===== config.mk =====
export PLATFORM = asap7
export DESIGN_NAME = input1_loader
export DESIGN_NICKNAME = d
export VERILOG_FILES = /design/src/rtl/input1_loader.sv
export SDC_FILE = /design/constraint.sdc
export NUM_CORES = 1
export LEC_CHECK = 0
export BUFFER_PORTS_ARGS = -buffer_cell BUFx2_ASAP7_75t_R
export CAP_MARGIN = 20
export CELL_PAD_IN_SITES_DETAIL_PLACEMENT = 1
export CELL_PAD_IN_SITES_GLOBAL_PLACEMENT = 1
export CORE_ASPECT_RATIO = 0.9
export CORE_MARGIN = 1
export CORE_UTILIZATION = 44
export CORNER = BC
export CTS_BUF_LIST = BUFx2_ASAP7_75t_R
export DETAILED_ROUTE_END_ITERATION = 8
export GPL_TIMING_DRIVEN = 0
export MAX_ROUTING_LAYER = M5
export PLACE_DENSITY_LB_ADDON = 0.1
export SYNTH_ARGS = -nofsm -noshare
export SYNTH_HDL_FRONTEND = slang
export SYNTH_SLANG_ARGS = --single-unit

===== constraint.sdc =====
# times in ps, capacitances in fF
create_clock -name clk -period 270 [get_ports clk]
set_input_delay 67.5 -clock clk [delete_from_list [all_inputs] [get_ports clk]]
set_output_delay 67.5 -clock clk [all_outputs]
set_load 0.5 [all_outputs]

===== src/rtl/input1_loader.sv =====
// input1_loader
//   Host-side controller for the 8192 x 12-bit input-1 stream memory.
//   Parses a byte command stream from the host link, unpacks byte pairs into
//   12-bit words written to the memory, and sequences a CPU run while
//   tracking how many loaded words the CPU has consumed.
//
// Ports
//   clk        : system clock, rising edge
//   rst        : asynchronous active-low reset
//   rx_valid   : host byte available
//   rx_data    : host byte
//   rx_ready   : byte accepted when rx_valid & rx_ready
//   in1_write  : memory write strobe
//   addr_in    : memory write address (meaningful with in1_write)
//   data_in    : memory write data    (meaningful with in1_write)
//   mem_rst    : one-cycle pulse resetting the memory read pointer
//   adv1       : CPU advanced the input-1 read pointer
//   run        : CPU enable
//   loaded_len : word count of the last completed load
//   consumed   : words consumed in the current run (saturates at loaded_len)
//   in_empty   : run active and every loaded word consumed
//   busy       : load in progress
module input1_loader (
    input  logic        clk,
    input  logic        rst,
    input  logic        rx_valid,
    input  logic [7:0]  rx_data,
    output logic        rx_ready,
    output logic        in1_write,
    output logic [12:0] addr_in,
    output logic [11:0] data_in,
    output logic        mem_rst,
    input  logic        adv1,
    output logic        run,
    output logic [12:0] loaded_len,
    output logic [12:0] consumed,
    output logic        in_empty,
    output logic        busy
);

    localparam logic [7:0] CMD_LOAD = 8'hA1;
    localparam logic [7:0] CMD_RUN  = 8'h52;
    localparam logic [7:0] CMD_STOP = 8'h53;

    typedef enum logic [2:0] {
        IDLE, LEN_HI, LEN_LO, DATA_LO, DATA_HI, WRITE, RST_PULSE, RUN
    } state_t;

    state_t      state_q, state_d;
    logic        rdy_en_q;
    logic [12:0] len_q, len_d;
    logic [12:0] idx_q, idx_d;
    logic [7:0]  lo_q, lo_d;
    logic [12:0] addr_q, addr_d;
    logic [11:0] data_q, data_d;
    logic [12:0] loaded_len_q, loaded_len_d;
    logic [12:0] consumed_q, consumed_d;
    logic        accept;

    // rdy_en_q keeps rx_ready low while reset is asserted even though the
    // reset state (IDLE) would otherwise accept bytes.
    assign rx_ready   = rdy_en_q && (state_q != WRITE) && (state_q != RST_PULSE);
    assign accept     = rx_valid && rx_ready;
    assign in1_write  = (state_q == WRITE);
    assign mem_rst    = (state_q == RST_PULSE);
    assign run        = (state_q == RUN);
    assign busy       = (state_q == LEN_HI) || (state_q == LEN_LO) ||
                        (state_q == DATA_LO) || (state_q == DATA_HI) ||
                        (state_q == WRITE);
    assign in_empty   = (state_q == RUN) && (consumed_q == loaded_len_q);
    assign addr_in    = addr_q;
    assign data_in    = data_q;
    assign loaded_len = loaded_len_q;
    assign consumed   = consumed_q;

    always_ff @(posedge clk or negedge rst) begin
        if (!rst) begin
            state_q      <= IDLE;
            rdy_en_q     <= 1'b0;
            len_q        <= '0;
            idx_q        <= '0;
            lo_q         <= '0;
            addr_q       <= '0;
            data_q       <= '0;
            loaded_len_q <= '0;
            consumed_q   <= '0;
        end else begin
            state_q      <= state_d;
            rdy_en_q     <= 1'b1;
            len_q        <= len_d;
            idx_q        <= idx_d;
            lo_q         <= lo_d;
            addr_q       <= addr_d;
            data_q       <= data_d;
            loaded_len_q <= loaded_len_d;
            consumed_q   <= consumed_d;
        end
    end

    always_comb begin
        state_d      = state_q;
        len_d        = len_q;
        idx_d        = idx_q;
        lo_d         = lo_q;
        addr_d       = addr_q;
        data_d       = data_q;
        loaded_len_d = loaded_len_q;
        consumed_d   = consumed_q;

        case (state_q)
            IDLE: begin
                if (accept) begin
                    if (rx_data == CMD_LOAD)     state_d = LEN_HI;
                    else if (rx_data == CMD_RUN) state_d = RST_PULSE;
                end
            end
            LEN_HI: begin
                if (accept) begin
                    len_d   = {rx_data[4:0], len_q[7:0]};
                    state_d = LEN_LO;
                end
            end
            LEN_LO: begin
                if (accept) begin
                    len_d = {len_q[12:8], rx_data};
                    if ({len_q[12:8], rx_data} == 13'd0) begin
                        loaded_len_d = '0;
                        state_d      = IDLE;
                    end else begin
                        idx_d   = '0;
                        state_d = DATA_LO;
                    end
                end
            end
            DATA_LO: begin
                if (accept) begin
                    lo_d    = rx_data;
                    state_d = DATA_HI;
                end
            end
            DATA_HI: begin
                if (accept) begin
                    // Write port is registered here so it is stable for the
                    // whole WRITE cycle and holds afterwards.
                    addr_d  = idx_q;
                    data_d  = {rx_data[3:0], lo_q};
                    state_d = WRITE;
                end
            end
            WRITE: begin
                if (idx_q == len_q - 13'd1) begin
                    loaded_len_d = len_q;
                    state_d      = IDLE;
                end else begin
                    idx_d   = idx_q + 13'd1;
                    state_d = DATA_LO;
                end
            end
            RST_PULSE: begin
                consumed_d = '0;
                state_d    = RUN;
            end
            RUN: begin
                // A STOP accepted this cycle masks a coincident adv1.
                if (accept && (rx_data == CMD_STOP)) begin
                    state_d = IDLE;
                end else if (adv1 && (consumed_q != loaded_len_q)) begin
                    consumed_d = consumed_q + 13'd1;
                end
            end
            default: state_d = IDLE;
        endcase
    end

endmodule


===== asap7_excerpts/config.mk =====
# Some lines of asap7/config.mk
# A value set with ?= is a default, which the design's own settings replace.
export DONT_USE_CELLS          = *x1p*_ASAP7* *xp*_ASAP7*
export DONT_USE_CELLS          += SDF* ICG*
export PLACE_DENSITY ?= 0.60
export MIN_ROUTING_LAYER       ?= M2
export MIN_CLK_ROUTING_LAYER   ?= M4
export MAX_ROUTING_LAYER       ?= M7

===== asap7_excerpts/tech.lef =====
# Some lines of asap7/lef/asap7_tech_1x_201209.lef
LAYER M2
  TYPE ROUTING ;
  DIRECTION HORIZONTAL ;
  WIDTH 0.018 ;
  PITCH 0.045 0.036 ;
END M2
LAYER M3
  TYPE ROUTING ;
  DIRECTION VERTICAL ;
  PITCH 0.036 ;
  WIDTH 0.018 ;
END M3
LAYER M4
  TYPE ROUTING ;
  DIRECTION HORIZONTAL ;
  PITCH 0.048 ;
  WIDTH 0.024 ;
END M4
LAYER M5
  TYPE ROUTING ;
  DIRECTION VERTICAL ;
  PITCH 0.048 ;
  WIDTH 0.024 ;
END M5
LAYER M6
  TYPE ROUTING ;
  DIRECTION HORIZONTAL ;
  PITCH 0.064 ;
  WIDTH 0.032 ;
END M6
LAYER M7
  TYPE ROUTING ;
  DIRECTION VERTICAL ;
  PITCH 0.064 ;
  WIDTH 0.032 ;
  TYPE ROUTING ;
  DIRECTION VERTICAL ;
END M7
# Some lines of asap7/lef/asap7sc7p5t_28_R_1x_220121a.lef
SITE asap7sc7p5t
  CLASS CORE ;
  SIZE 0.054 BY 0.270 ;
END asap7sc7p5t

===== asap7_excerpts/setRC.tcl =====
# Some lines of asap7/setRC.tcl
# Resistance in kohm and capacitance in fF, per um of wire. Final timing uses extracted values instead.
set_layer_rc -layer M2 -resistance 4.62311E-02 -capacitance 1.84542E-01
set_layer_rc -layer M3 -resistance 3.63251E-02 -capacitance 1.53955E-01
set_layer_rc -layer M4 -resistance 2.03083E-02 -capacitance 1.89434E-01
set_layer_rc -layer M5 -resistance 1.93005E-02 -capacitance 1.71593E-01
set_layer_rc -layer M6 -resistance 1.18619E-02 -capacitance 1.76146E-01
set_layer_rc -layer M7 -resistance 1.25311E-02 -capacitance 1.47030E-01
set_wire_rc -signal -resistance 3.23151E-02 -capacitance 1.73323E-01
set_wire_rc -clock -resistance 5.13971E-02 -capacitance 1.44549E-01

===== asap7_excerpts/cells.lib =====
/* Parts of the Liberty data used for synthesis and timing (excerpt, values as in the source). It
   holds, for a selection of cell families, the type with the most instances after synthesis (run
   1). Some cells of the worst setup path after layout (run 1) are included. Delay tables are given
   for some arcs of that path, cut to the rows and columns near its slews and loads. Of an arc's
   conditions, only those that set its delay on the path are kept. All files have the units and
   conditions of the first. Everything else is left out. */
/* asap7/lib/NLDM/asap7sc7p5t_INVBUF_RVT_FF_nldm_220122.lib.gz */
library (asap7sc7p5t_INVBUF_RVT_FF_nldm_211120) {
  delay_model : table_lookup;
  capacitive_load_unit (1,ff);
  leakage_power_unit : "1pW";
  time_unit : "1ps";
  voltage_unit : "1V";
  nom_temperature : 0;
  nom_voltage : 0.77;
  operating_conditions (PVT_0P77V_0C) {
    process : 1;
    temperature : 0;
    voltage : 0.77;
  }
  lu_table_template (delay_template_7x7_x1) {
    variable_1 : input_net_transition;
    variable_2 : total_output_net_capacitance;
  }
  cell (INVx1_ASAP7_75t_R) {
    area : 0.04374;
    leakage_power () {
      value : 32.6162;
    }
    pin (Y) {
      direction : output;
      function : "!A";
      timing () {
        related_pin : "A";
        timing_sense : negative_unate;
        timing_type : combinational;
        cell_rise (delay_template_7x7_x1) {
          index_1 ("10, 20");
          index_2 ("0.72, 1.44");
          values ( \
            "6.61307, 8.77241", \
            "8.68634, 11.5546" \
          );
        }
      }
    }
    pin (A) {
      direction : input;
      capacitance : 0.683716;
    }
  }
}
/* asap7/lib/NLDM/asap7sc7p5t_SIMPLE_RVT_FF_nldm_211120.lib.gz */
library (asap7sc7p5t_SIMPLE_RVT_FF_nldm_250407) {
  lu_table_template (delay_template_7x7) {
    variable_1 : input_net_transition;
    variable_2 : total_output_net_capacitance;
  }
  cell (NAND2x1_ASAP7_75t_R) {
    area : 0.08748;
    cell_leakage_power : 73.0228;
    leakage_power () {
      value : 73.0228;
    }
    pin (Y) {
      direction : output;
      function : "(!A) + (!B)";
    }
    pin (A) {
      direction : input;
      capacitance : 1.07898;
    }
    pin (B) {
      direction : input;
      capacitance : 1.08055;
    }
  }
  cell (OR4x1_ASAP7_75t_R) {
    area : 0.10206;
    pin (Y) {
      direction : output;
      function : "(A) + (B) + (C) + (D)";
      timing () {
        related_pin : "A";
        timing_sense : positive_unate;
        timing_type : combinational;
        cell_fall (delay_template_7x7) {
          index_1 ("5, 10, 20");
          index_2 ("0.72, 1.44");
          values ( \
            "21.6998, 24.5747", \
            "22.7491, 25.6279", \
            "25.4538, 28.3186" \
          );
        }
      }
    }
    pin (A) {
      direction : input;
      capacitance : 0.65693;
    }
    pin (B) {
      direction : input;
      capacitance : 0.613645;
    }
    pin (C) {
      direction : input;
      capacitance : 0.612334;
    }
    pin (D) {
      direction : input;
      capacitance : 0.630443;
    }
  }
  cell (XOR2x2_ASAP7_75t_R) {
    area : 0.16038;
    pin (Y) {
      direction : output;
      function : "(A * !B) + (!A * B)";
      timing () {
        related_pin : "A";
        timing_sense : positive_unate;
        timing_type : combinational;
        when : "!B";
        cell_fall (delay_template_7x7) {
          index_1 ("20, 40, 80");
          index_2 ("1.44, 2.88");
          values ( \
            "23.4707, 26.0325", \
            "28.8609, 31.5017", \
            "36.4853, 39.239" \
          );
        }
      }
    }
    pin (A) {
      direction : input;
      capacitance : 0.995826;
    }
    pin (B) {
      direction : input;
      capacitance : 1.08174;
    }
  }
}
/* asap7/lib/NLDM/asap7sc7p5t_SEQ_RVT_FF_nldm_220123.lib */
library (asap7sc7p5t_SEQ_RVT_FF_nldm_220123) {
  lu_table_template (delay_template_7x7) {
    variable_1 : input_net_transition;
    variable_2 : total_output_net_capacitance;
  }
  cell (DFFASRHQNx1_ASAP7_75t_R) {
    area : 0.37908;
    leakage_power () {
      value : 190.671;
    }
    pin (QN) {
      direction : output;
      function : "IQN";
      timing () {
        related_pin : "CLK";
        timing_sense : non_unate;
        timing_type : rising_edge;
        cell_fall (delay_template_7x7) {
          index_1 ("20, 40");
          index_2 ("1.44, 2.88, 5.76");
          values ( \
            "44.7739, 51.0991, 60.73", \
            "48.9207, 55.2367, 64.8754" \
          );
        }
      }
    }
    pin (CLK) {
      direction : input;
      capacitance : 0.503152;
    }
    pin (D) {
      direction : input;
      capacitance : 0.623429;
    }
    pin (RESETN) {
      direction : input;
      capacitance : 0.802909;
    }
    pin (SETN) {
      direction : input;
      capacitance : 1.16446;
    }
    ff (IQN,IQNN) {
      clear : "!SETN";
      clocked_on : "CLK";
      next_state : "!D";
      preset : "!RESETN";
    }
  }
}

# [Cells and area after synthesis (run 1), for the excerpt's cell types]
[synth_cells_by_type] cell_type="DFFASRHQNx1" n=89 area_um2=33.738
[synth_cells_by_type] cell_type="INVx1" n=87 area_um2=3.805
[synth_cells_by_type] cell_type="NAND2x1" n=48 area_um2=4.199
[synth_cells_by_type] cell_type="XOR2x2" n=22 area_um2=3.528
[synth_cells_by_type] cell_type="OR4x1" n=13 area_um2=1.327
[synth_cells_by_type] cell_type="types not in the excerpt (39)" n=291 area_um2=31.347
[synth_cells_by_type] cell_type="all cells" n=550 area_um2=77.945

# [Worst setup path after layout (run 1), arc by arc]
# With extracted wires. A load is pins plus wire; the timer also models wire resistance, so a delay can differ from the table's value at that load.
[layout_path_start] path_kind="register to output" launch_clock_arrival_ps=52.5
[layout_path_arcs] cell_type="DFFASRHQNx1" pins="CLK->QN" edge_in_out="rise->fall" wire_delay_in_ps=0.0 in_slew_ps=34.6 fanout=2 load_fF=2.17 cell_delay_ps=50.9
[layout_path_arcs] cell_type="XOR2x2" pins="A->Y" edge_in_out="fall->fall" wire_delay_in_ps=0.3 in_slew_ps=23.7 fanout=1 load_fF=0.69 cell_delay_ps=23.1
[layout_path_arcs] cell_type="OR5x1" pins="D->Y" edge_in_out="fall->fall" wire_delay_in_ps=0.1 in_slew_ps=6.8 fanout=1 load_fF=1.82 cell_delay_ps=35.7
[layout_path_arcs] cell_type="OR3x2" pins="A->Y" edge_in_out="fall->fall" wire_delay_in_ps=0.5 in_slew_ps=17.8 fanout=2 load_fF=2.27 cell_delay_ps=27.7
[layout_path_arcs] cell_type="OR4x1" pins="A->Y" edge_in_out="fall->fall" wire_delay_in_ps=0.5 in_slew_ps=12.8 fanout=1 load_fF=0.82 cell_delay_ps=23.9
[layout_path_arcs] cell_type="INVx1" pins="A->Y" edge_in_out="fall->rise" wire_delay_in_ps=0.1 in_slew_ps=10.3 fanout=1 load_fF=0.71 cell_delay_ps=6.6
[layout_path_arcs] cell_type="BUFx3" pins="A->Y" edge_in_out="rise->rise" wire_delay_in_ps=0.0 in_slew_ps=7.5 fanout=1 load_fF=0.62 cell_delay_ps=11.4
[layout_path_end] t_arrival_ps=233.3 required_ps=202.5 path_slack_ps=-30.8

==> results of run 1 <==
==> per-stage QoR <==
| step | cells | setup WS (ps) |
|---|---|---|
| floorplan | 639 | 1.64 |
| finish | 881 | -30.8 |
| detailed placement | 800 | -22.3 |
| global placement | 798 | -21.0 |
| global route | 881 | -40.8 |
| CTS | 847 | -31.4 |
==> Yosys cell counts, drive strengths merged (2+ instances only) <==
library cell / count / area, µm²
DFFASRHQN: 89 / 33.7
INV: 87 / 3.81
NAND2: 48 / 4.20
OA21: 44 / 4.49
BUF: 38 / 3.43
AND3: 28 / 2.68
AO21: 23 / 2.03
XOR2: 22 / 3.53
OR3: 21 / 1.85
AND2: 15 / 1.31
NOR2: 14 / 1.22
OR4: 14 / 1.44
OAI21: 13 / 1.52
OAI22: 13 / 1.90
XNOR2: 11 / 1.78
AND4: 10 / 1.08
AND5: 8 / 1.11
AOI21: 7 / 0.816
NAND3: 7 / 1.12
OR2: 7 / 0.612
OR5: 7 / 0.816
OA211: 6 / 0.700
AO32: 4 / 0.496
AO22: 3 / 0.408
AO221: 2 / 0.321
AO31: 2 / 0.467
NOR3: 2 / 0.321
OA31: 2 / 0.437
==> how the worst max path moves through the flow <==
stage | from | to | cells after the start
after global routing | consumed[9] | in_empty | 6
final | consumed[8] | in_empty | 6
after global placement | rx_data[2] | consumed[7] | 9
after detailed placement | rx_data[2] | consumed[7] | 9
after CTS | consumed[8] | in_empty | 6
after floorplan | len_q[0] | idx_q[10] | 9
==> worst max-delay path: stages, from the launching register on <==
cell and delay (ps):
DFFASRHQNx1 51, XOR2x2 23, OR5x1 36, OR3x2 28
OR4x1 24, INVx1 7, BUFx3 11
==> power breakdown <==
part	switching (µW)	internal (µW)
combinational	643	776
sequential	101	641
clock	194	66.8
==> per-layer routing <==
metal | wire, µm | part of all wire
M2 | 730 | 0.40
M3 | 936 | 0.52
M4 | 107 | 0.059
M5 | 40 | 0.022
M6 | 0 | 0
M7 | 0 | 0
==> sequential cells by signal, summed over array words and instances, names as in the netlist <==
name        cells
addr_in        13
consumed       13
data_in        12
idx_q          13
len_q          13
lo_q            8
loaded_len     13
rdy_en_q        1
state_q         3
==> logic make-up after synthesis <==
| family | share of synthesized area |
|---|---|
| AOI/OAI and AO/OA | 0.176 |
| DFF | 0.433 |
| and+or+nand+nor | 0.228 |
| xor gates and xnor gates | 0.0681 |
| buffers and inverters | 0.0928 |
| adders and majority gates | 0.00168 |
| other | 0.000561 |
==> final cells by class <==
type | instances | share of cell area
clock inverter | 7 | 0.00869
multi-input combinational | 335 | 0.379
buffer | 35 | 0.0374
tie | 90 | 0.0398
clock buffer | 9 | 0.00663
tap | 92 | 0.0271
timing repair buffer | 137 | 0.121
sequential | 89 | 0.341
inverter | 87 | 0.0390
==> repair_timing <==
action	CTS	global route
pin swaps	9	8
resized for setup	32	16
setup endpoints to repair	31	26
setup buffers	32	35
gates cloned	0	1
==> results.txt, run 1 <==
----------------------------------------------------
[Floorplan]
  Height of the die ... 14.6 µm
  Initial standard-cell utilization of the core ... 0.449
  I/O pins ... 69
  Die ar. ... 234 µm²
  Die Wd ... 16.0 µm
  # rows ... 46
  Area of the core ... roughly 170 µm²

[CTS]
  Insertion delay of the later-clocked pin in the worst-skew pair ... about 53 ps
  Number of clock buffers inserted by TritonCTS ... 9
  Buffer depth of the longest clock path ... 2
  Clock edge transition at the registers on the reported setup and hold paths ... about 35 ps
  CTS Hold Bufs ... 0
  Root buffer cell ... BUFx2
  CTS H-Tree Depth ... 3
  Total clock sinks ... ~90
  CTS tree ... built

[GRT]
  Vias in the first global route ... approximately 5600
  Peak-usage layer in the global routing report ... M2
  Aggregate global-route resource usage ... 0.124
  Global-route track usage on M3 ... 0.199
  Aggregate global routing overflow ... 0
  Routing usage on M2 ... 0.219
  Pin count of the biggest net entering global routing ... 42
  First-pass GRT wire length ... ~2900 µm
  M4 Use GR ... 0.0244

[Logic synthesis]
  Number of library cell types mapped by synthesis ... between 40 and 50
  Dominant synthesized flop cell ... DFFASRHQNx1
  Async S/R FF share, synth ... 1.00
  Register bit total from synthesis ... 89
  Part of the Yosys area used for sequential elements ... 0.433
  Netlist area before placement ... between 70 and 80 µm²
  Number of warning messages in the yosys log ... 1
  Post-Syn Instances ... 550
  Mean post-synth cell area ... 0.142 µm²

[Detailed routing]
  Routed wire per std cell ... 2.06 µm
  Via density ... approximately 6.6
  Total length of routed wires ... approximately 1800 µm
  Post-route DRC violation count ... 0
  Number of vias in the routed layout ... between 5000 and 6000
  Number of iterations in the first detailed-routing pass ... 3
  Number of DRC violations after detailed-routing iteration 0 ... 150
  Routed Antenna Nets ... 0

[Worst setup path]
  Crit end category ... primary output
  Length in cells of the worst reg-to-reg path ... 9
  Worst-path fanout max ... 2
  Capture point of the worst reg-to-reg path ... idx_q[10]
  Classification of the worst setup path ... reg2out
  Launch instance of the worst register-to-register path ... len_q[2]
  Reg2Reg Setup Slack ... around 3.8 ps
  CP Data Arrival Time ... ~230 ps
  Worst Setup Start Kind ... flop
  Worst Path Required ... 203 ps

[Layout]
  Most frequent standard cell in the layout excluding fill and tap cells ... TIEHIx1
  Final nets ... 796
  Area taken by multi-input logic gates ... between 30 and 40 µm²
  Synth-to-Final Area Change ... 27.0%
  Commonest non-fill, non-tap cells in the layout ... TIEHIx1 (90), DFFASRHQNx1 (89), BUFx2 (88), INVx1 (84), BUFx3 (68)
  Footprint of the flip-flops and latches ... around 34 µm²
  Share of layout cells above drive strength 1 ... 0.409
  Final standard cell utilization of the core ... 0.570
  FILL cells ... roughly 1300
  Final instance area ... a little under 100 µm²
  Number of diodes ... 0

[Placement]
  Placement Cell Area ... about 90 µm²
  Port-buffer cells ... 67
  Final weighted congestion in routability-driven placement ... 0.611
  DP Wirelength ... approximately 1300 µm

[Timing]
  Highest achievable clock rate ... 3320 MHz
  Unrepaired setup endpoints after global routing ... yes
  Tightest Pin Transition ... a little over 70 ps
  Final Max Slew Viols ... 0
  Relative slew slack ... 0.774
  Period utilisation layout ... 1.11
  Hold violation total from the final report ... 0
  Number of setup violations in the final report ... 1
  Total Neg Setup Slack ... -30.8 ps
  Final hold slack ... about 11 ps
  Worst Slack Setup Final ... -30.8 ps
  Worst clock skew ... 5.17 ps
  Minimum period implied by the final worst setup slack ... 301 ps

[Worst hold path]
  Tightest Hold Check Type ... in2async

[Power]
  Final Total Pwr ... about 2400 µW
  Power per cell area ... about 24000 nW/µm²
  Cell leakage power ... approximately 0.057 µW
  Worst IR drop on VDD ... around 5900 µV

[Run status]
  Violations in the final reports ... setup timing
  Result of the run ... finished, violations left

[Flow run]
  Total of max-cap violations ... 0

----------------------------------------------------
(Power assumes the default switching activity.)
==> run 2: changes to the inputs <==
Settings changed: REMOVE_ABC_BUFFERS from default to 1.
==> results.txt, run 2 (synthesis results as in run 1) <==
----------------------------------------------------
[Layout]
  Synth-to-Final Area Change ... 21.4%
  FILL cells ... 1252
  Most frequent standard cell in the layout excluding fill and tap cells ... TIEHIx1
  Share of layout cells above drive strength 1 ... 0.378
  Final standard cell utilization of the core ... 0.545
  Number of diodes ... 0
  Commonest non-fill, non-tap cells in the layout ... TIEHIx1 (90), DFFASRHQNx1 (89), INVx1 (84), BUFx2 (76), BUFx3 (64)
  Final nets ... 760

[CTS]
  Root buffer cell ... BUFx2
  Insertion delay of the later-clocked pin in the worst-skew pair ... between 50 and 60 ps
  CTS tree ... built
  Number of clock buffers inserted by TritonCTS ... 9
  CTS Hold Bufs ... 0
  CTS H-Tree Depth ... 3
  Clock edge transition at the registers on the reported setup and hold paths ... 35 ps
  Total clock sinks ... 89
  Buffer depth of the longest clock path ... 2

[Timing]
  Hold violation total from the final report ... 0
  Unrepaired setup endpoints after global routing ... yes
  Tightest Pin Transition ... 184 ps
  Highest achievable clock rate ... roughly 3300 MHz
  Final Max Slew Viols ... 0
  Relative slew slack ... 0.423
  Worst Slack Setup Final ... -29.0 ps
  Period utilisation layout ... 1.11
  Number of setup violations in the final report ... 1
  Worst clock skew ... 6.05 ps
  Final hold slack ... 16.3 ps
  Minimum period implied by the final worst setup slack ... 299 ps

[Detailed routing]
  Post-route DRC violation count ... 0
  Routed wire per std cell ... 2.06 µm
  Number of DRC violations after detailed-routing iteration 0 ... approximately 150
  M4 layer wire length in the routed design ... ~120 µm
  Detail Route M3 WL ... roughly 880 µm
  Routed Antenna Nets ... 0
  Number of vias in the routed layout ... around 5700
  Via density ... around 6.8
  Routed length on M2 ... 694 µm
  Number of iterations in the first detailed-routing pass ... 5
  Total length of routed wires ... 1740 µm

[Placement]
  Final weighted congestion in routability-driven placement ... roughly 0.6
  DP Wirelength ... about 1200 µm
  Port-buffer cells ... 68

[Flow run]
  Total of max-cap violations ... 0

[Power]
  Worst IR drop on VDD ... between 5000 and 6000 µV
  Power per cell area ... around 24000 nW/µm²
  Cell leakage power ... approximately 0.052 µW

[Worst setup path]
  CP Data Arrival Time ... 231 ps
  Worst-path fanout max ... 2
  Reg2Reg Setup Slack ... approximately 2.9 ps
  Length in cells of the worst reg-to-reg path ... 8
  Cell breakdown of the critical path ... XOR2x2, OR5x1, OR3x2, OR4x1, INVx1, BUFx3
  Launch instance of the worst register-to-register path ... len_q[5]
  Capture point of the worst reg-to-reg path ... loaded_len[10]
  Crit end category ... primary output
  Largest stage delay on the critical path ... around 52 ps
  Slowest CP cell ... DFFASRHQNx1
  Worst Setup Start Kind ... flop
  Count of buffering cells on the critical path with inverters included ... 2
  Classification of the worst setup path ... reg2out
  Worst Path Required ... approximately 200 ps
  Crit path max-delay family ... simple AND/OR/NAND/NOR gates

[Run status]
  Result of the run ... finished, violations left
  Violations in the final reports ... setup timing

[GRT]
  Aggregate global-route resource usage ... 0.116
  Aggregate global routing overflow ... 0
  First-pass GRT wire length ... 2680 µm
  Pin count of the biggest net entering global routing ... 47
  Vias in the first global route ... 5420

[Worst hold path]
  Tightest Hold Check Type ... in2async

[Floorplan]
  Initial standard-cell utilization of the core ... 0.449
  # rows ... 46
  Height of the die ... 14.6 µm
  I/O pins ... between 60 and 70
  Area of the core ... about 170 µm²
  Die Wd ... between 15 and 20 µm
  Die ar. ... ~230 µm²

----------------------------------------------------
## run 2: cell type report
class | count | area, µm² | area share
clock buffers | 9 | 0.656 | 0.00693
clock inverters | 7 | 0.787 | 0.00832
inverters | 87 | 3.88 | 0.0410
multi-input cells | 336 | 37.6 | 0.397
flip-flops and latches | 89 | 33.7 | 0.356
well taps | 92 | 2.68 | 0.0283
tie cells | 90 | 3.94 | 0.0416
repair buffers | 135 | 11.4 | 0.121
## run 2: worst max-delay path by stage
| stage | slack (ps) | to | cells after the start | startpoint |
|---|---|---|---|---|
| after floorplan | -7 | data_in[10] | 4 | state_q[2] |
| after global placement | -41 | idx_q[10] | 7 | state_q[1] |
| after global routing | -39 | in_empty | 6 | consumed[8] |
| after detailed placement | -42 | idx_q[10] | 7 | state_q[1] |
| after CTS | -36 | in_empty | 6 | consumed[12] |
| final | -29 | in_empty | 6 | consumed[8] |
## run 2: what timing repair did
item | in CTS | in global routing
setup endpoints to repair | 68 | 22
gates resized for setup | 10 | 6
pin swaps | 8 | 9
cloned | 0 | 1
setup buffers | 44 | 21
## run 2: metal layers
metal,vias up,track usage,part of all wire
M7,-,-,0
M6,0,-,0
M5,0,0.0170,0.022
M4,55,0.0286,0.071
M3,274,0.188,0.51
M2,3250,0.200,0.40
M1,2146,-,-
## run 2: where the power goes
group / internal [µW] / switching (µW)
Sequential: 641 / 129
Clock: 62.4 / 186
Combinational: 695 / 593
## run 2: per-stage QoR
step	setup TNS [ps]	setup WS (ps)	cell area, µm²	total power (µW)	instances
final	-29.0	-29.0	94.7	2310	845
after global routing	-39.2	-38.7	94.7	2390	845
after CTS	-35.8	-35.8	92.5	2250	823
after detailed placement	-1657	-42.1	86.7	1860	763
after global placement	-1572	-40.6	86.1	1840	761
after floorplan	-82.2	-6.90	78.4	1620	601
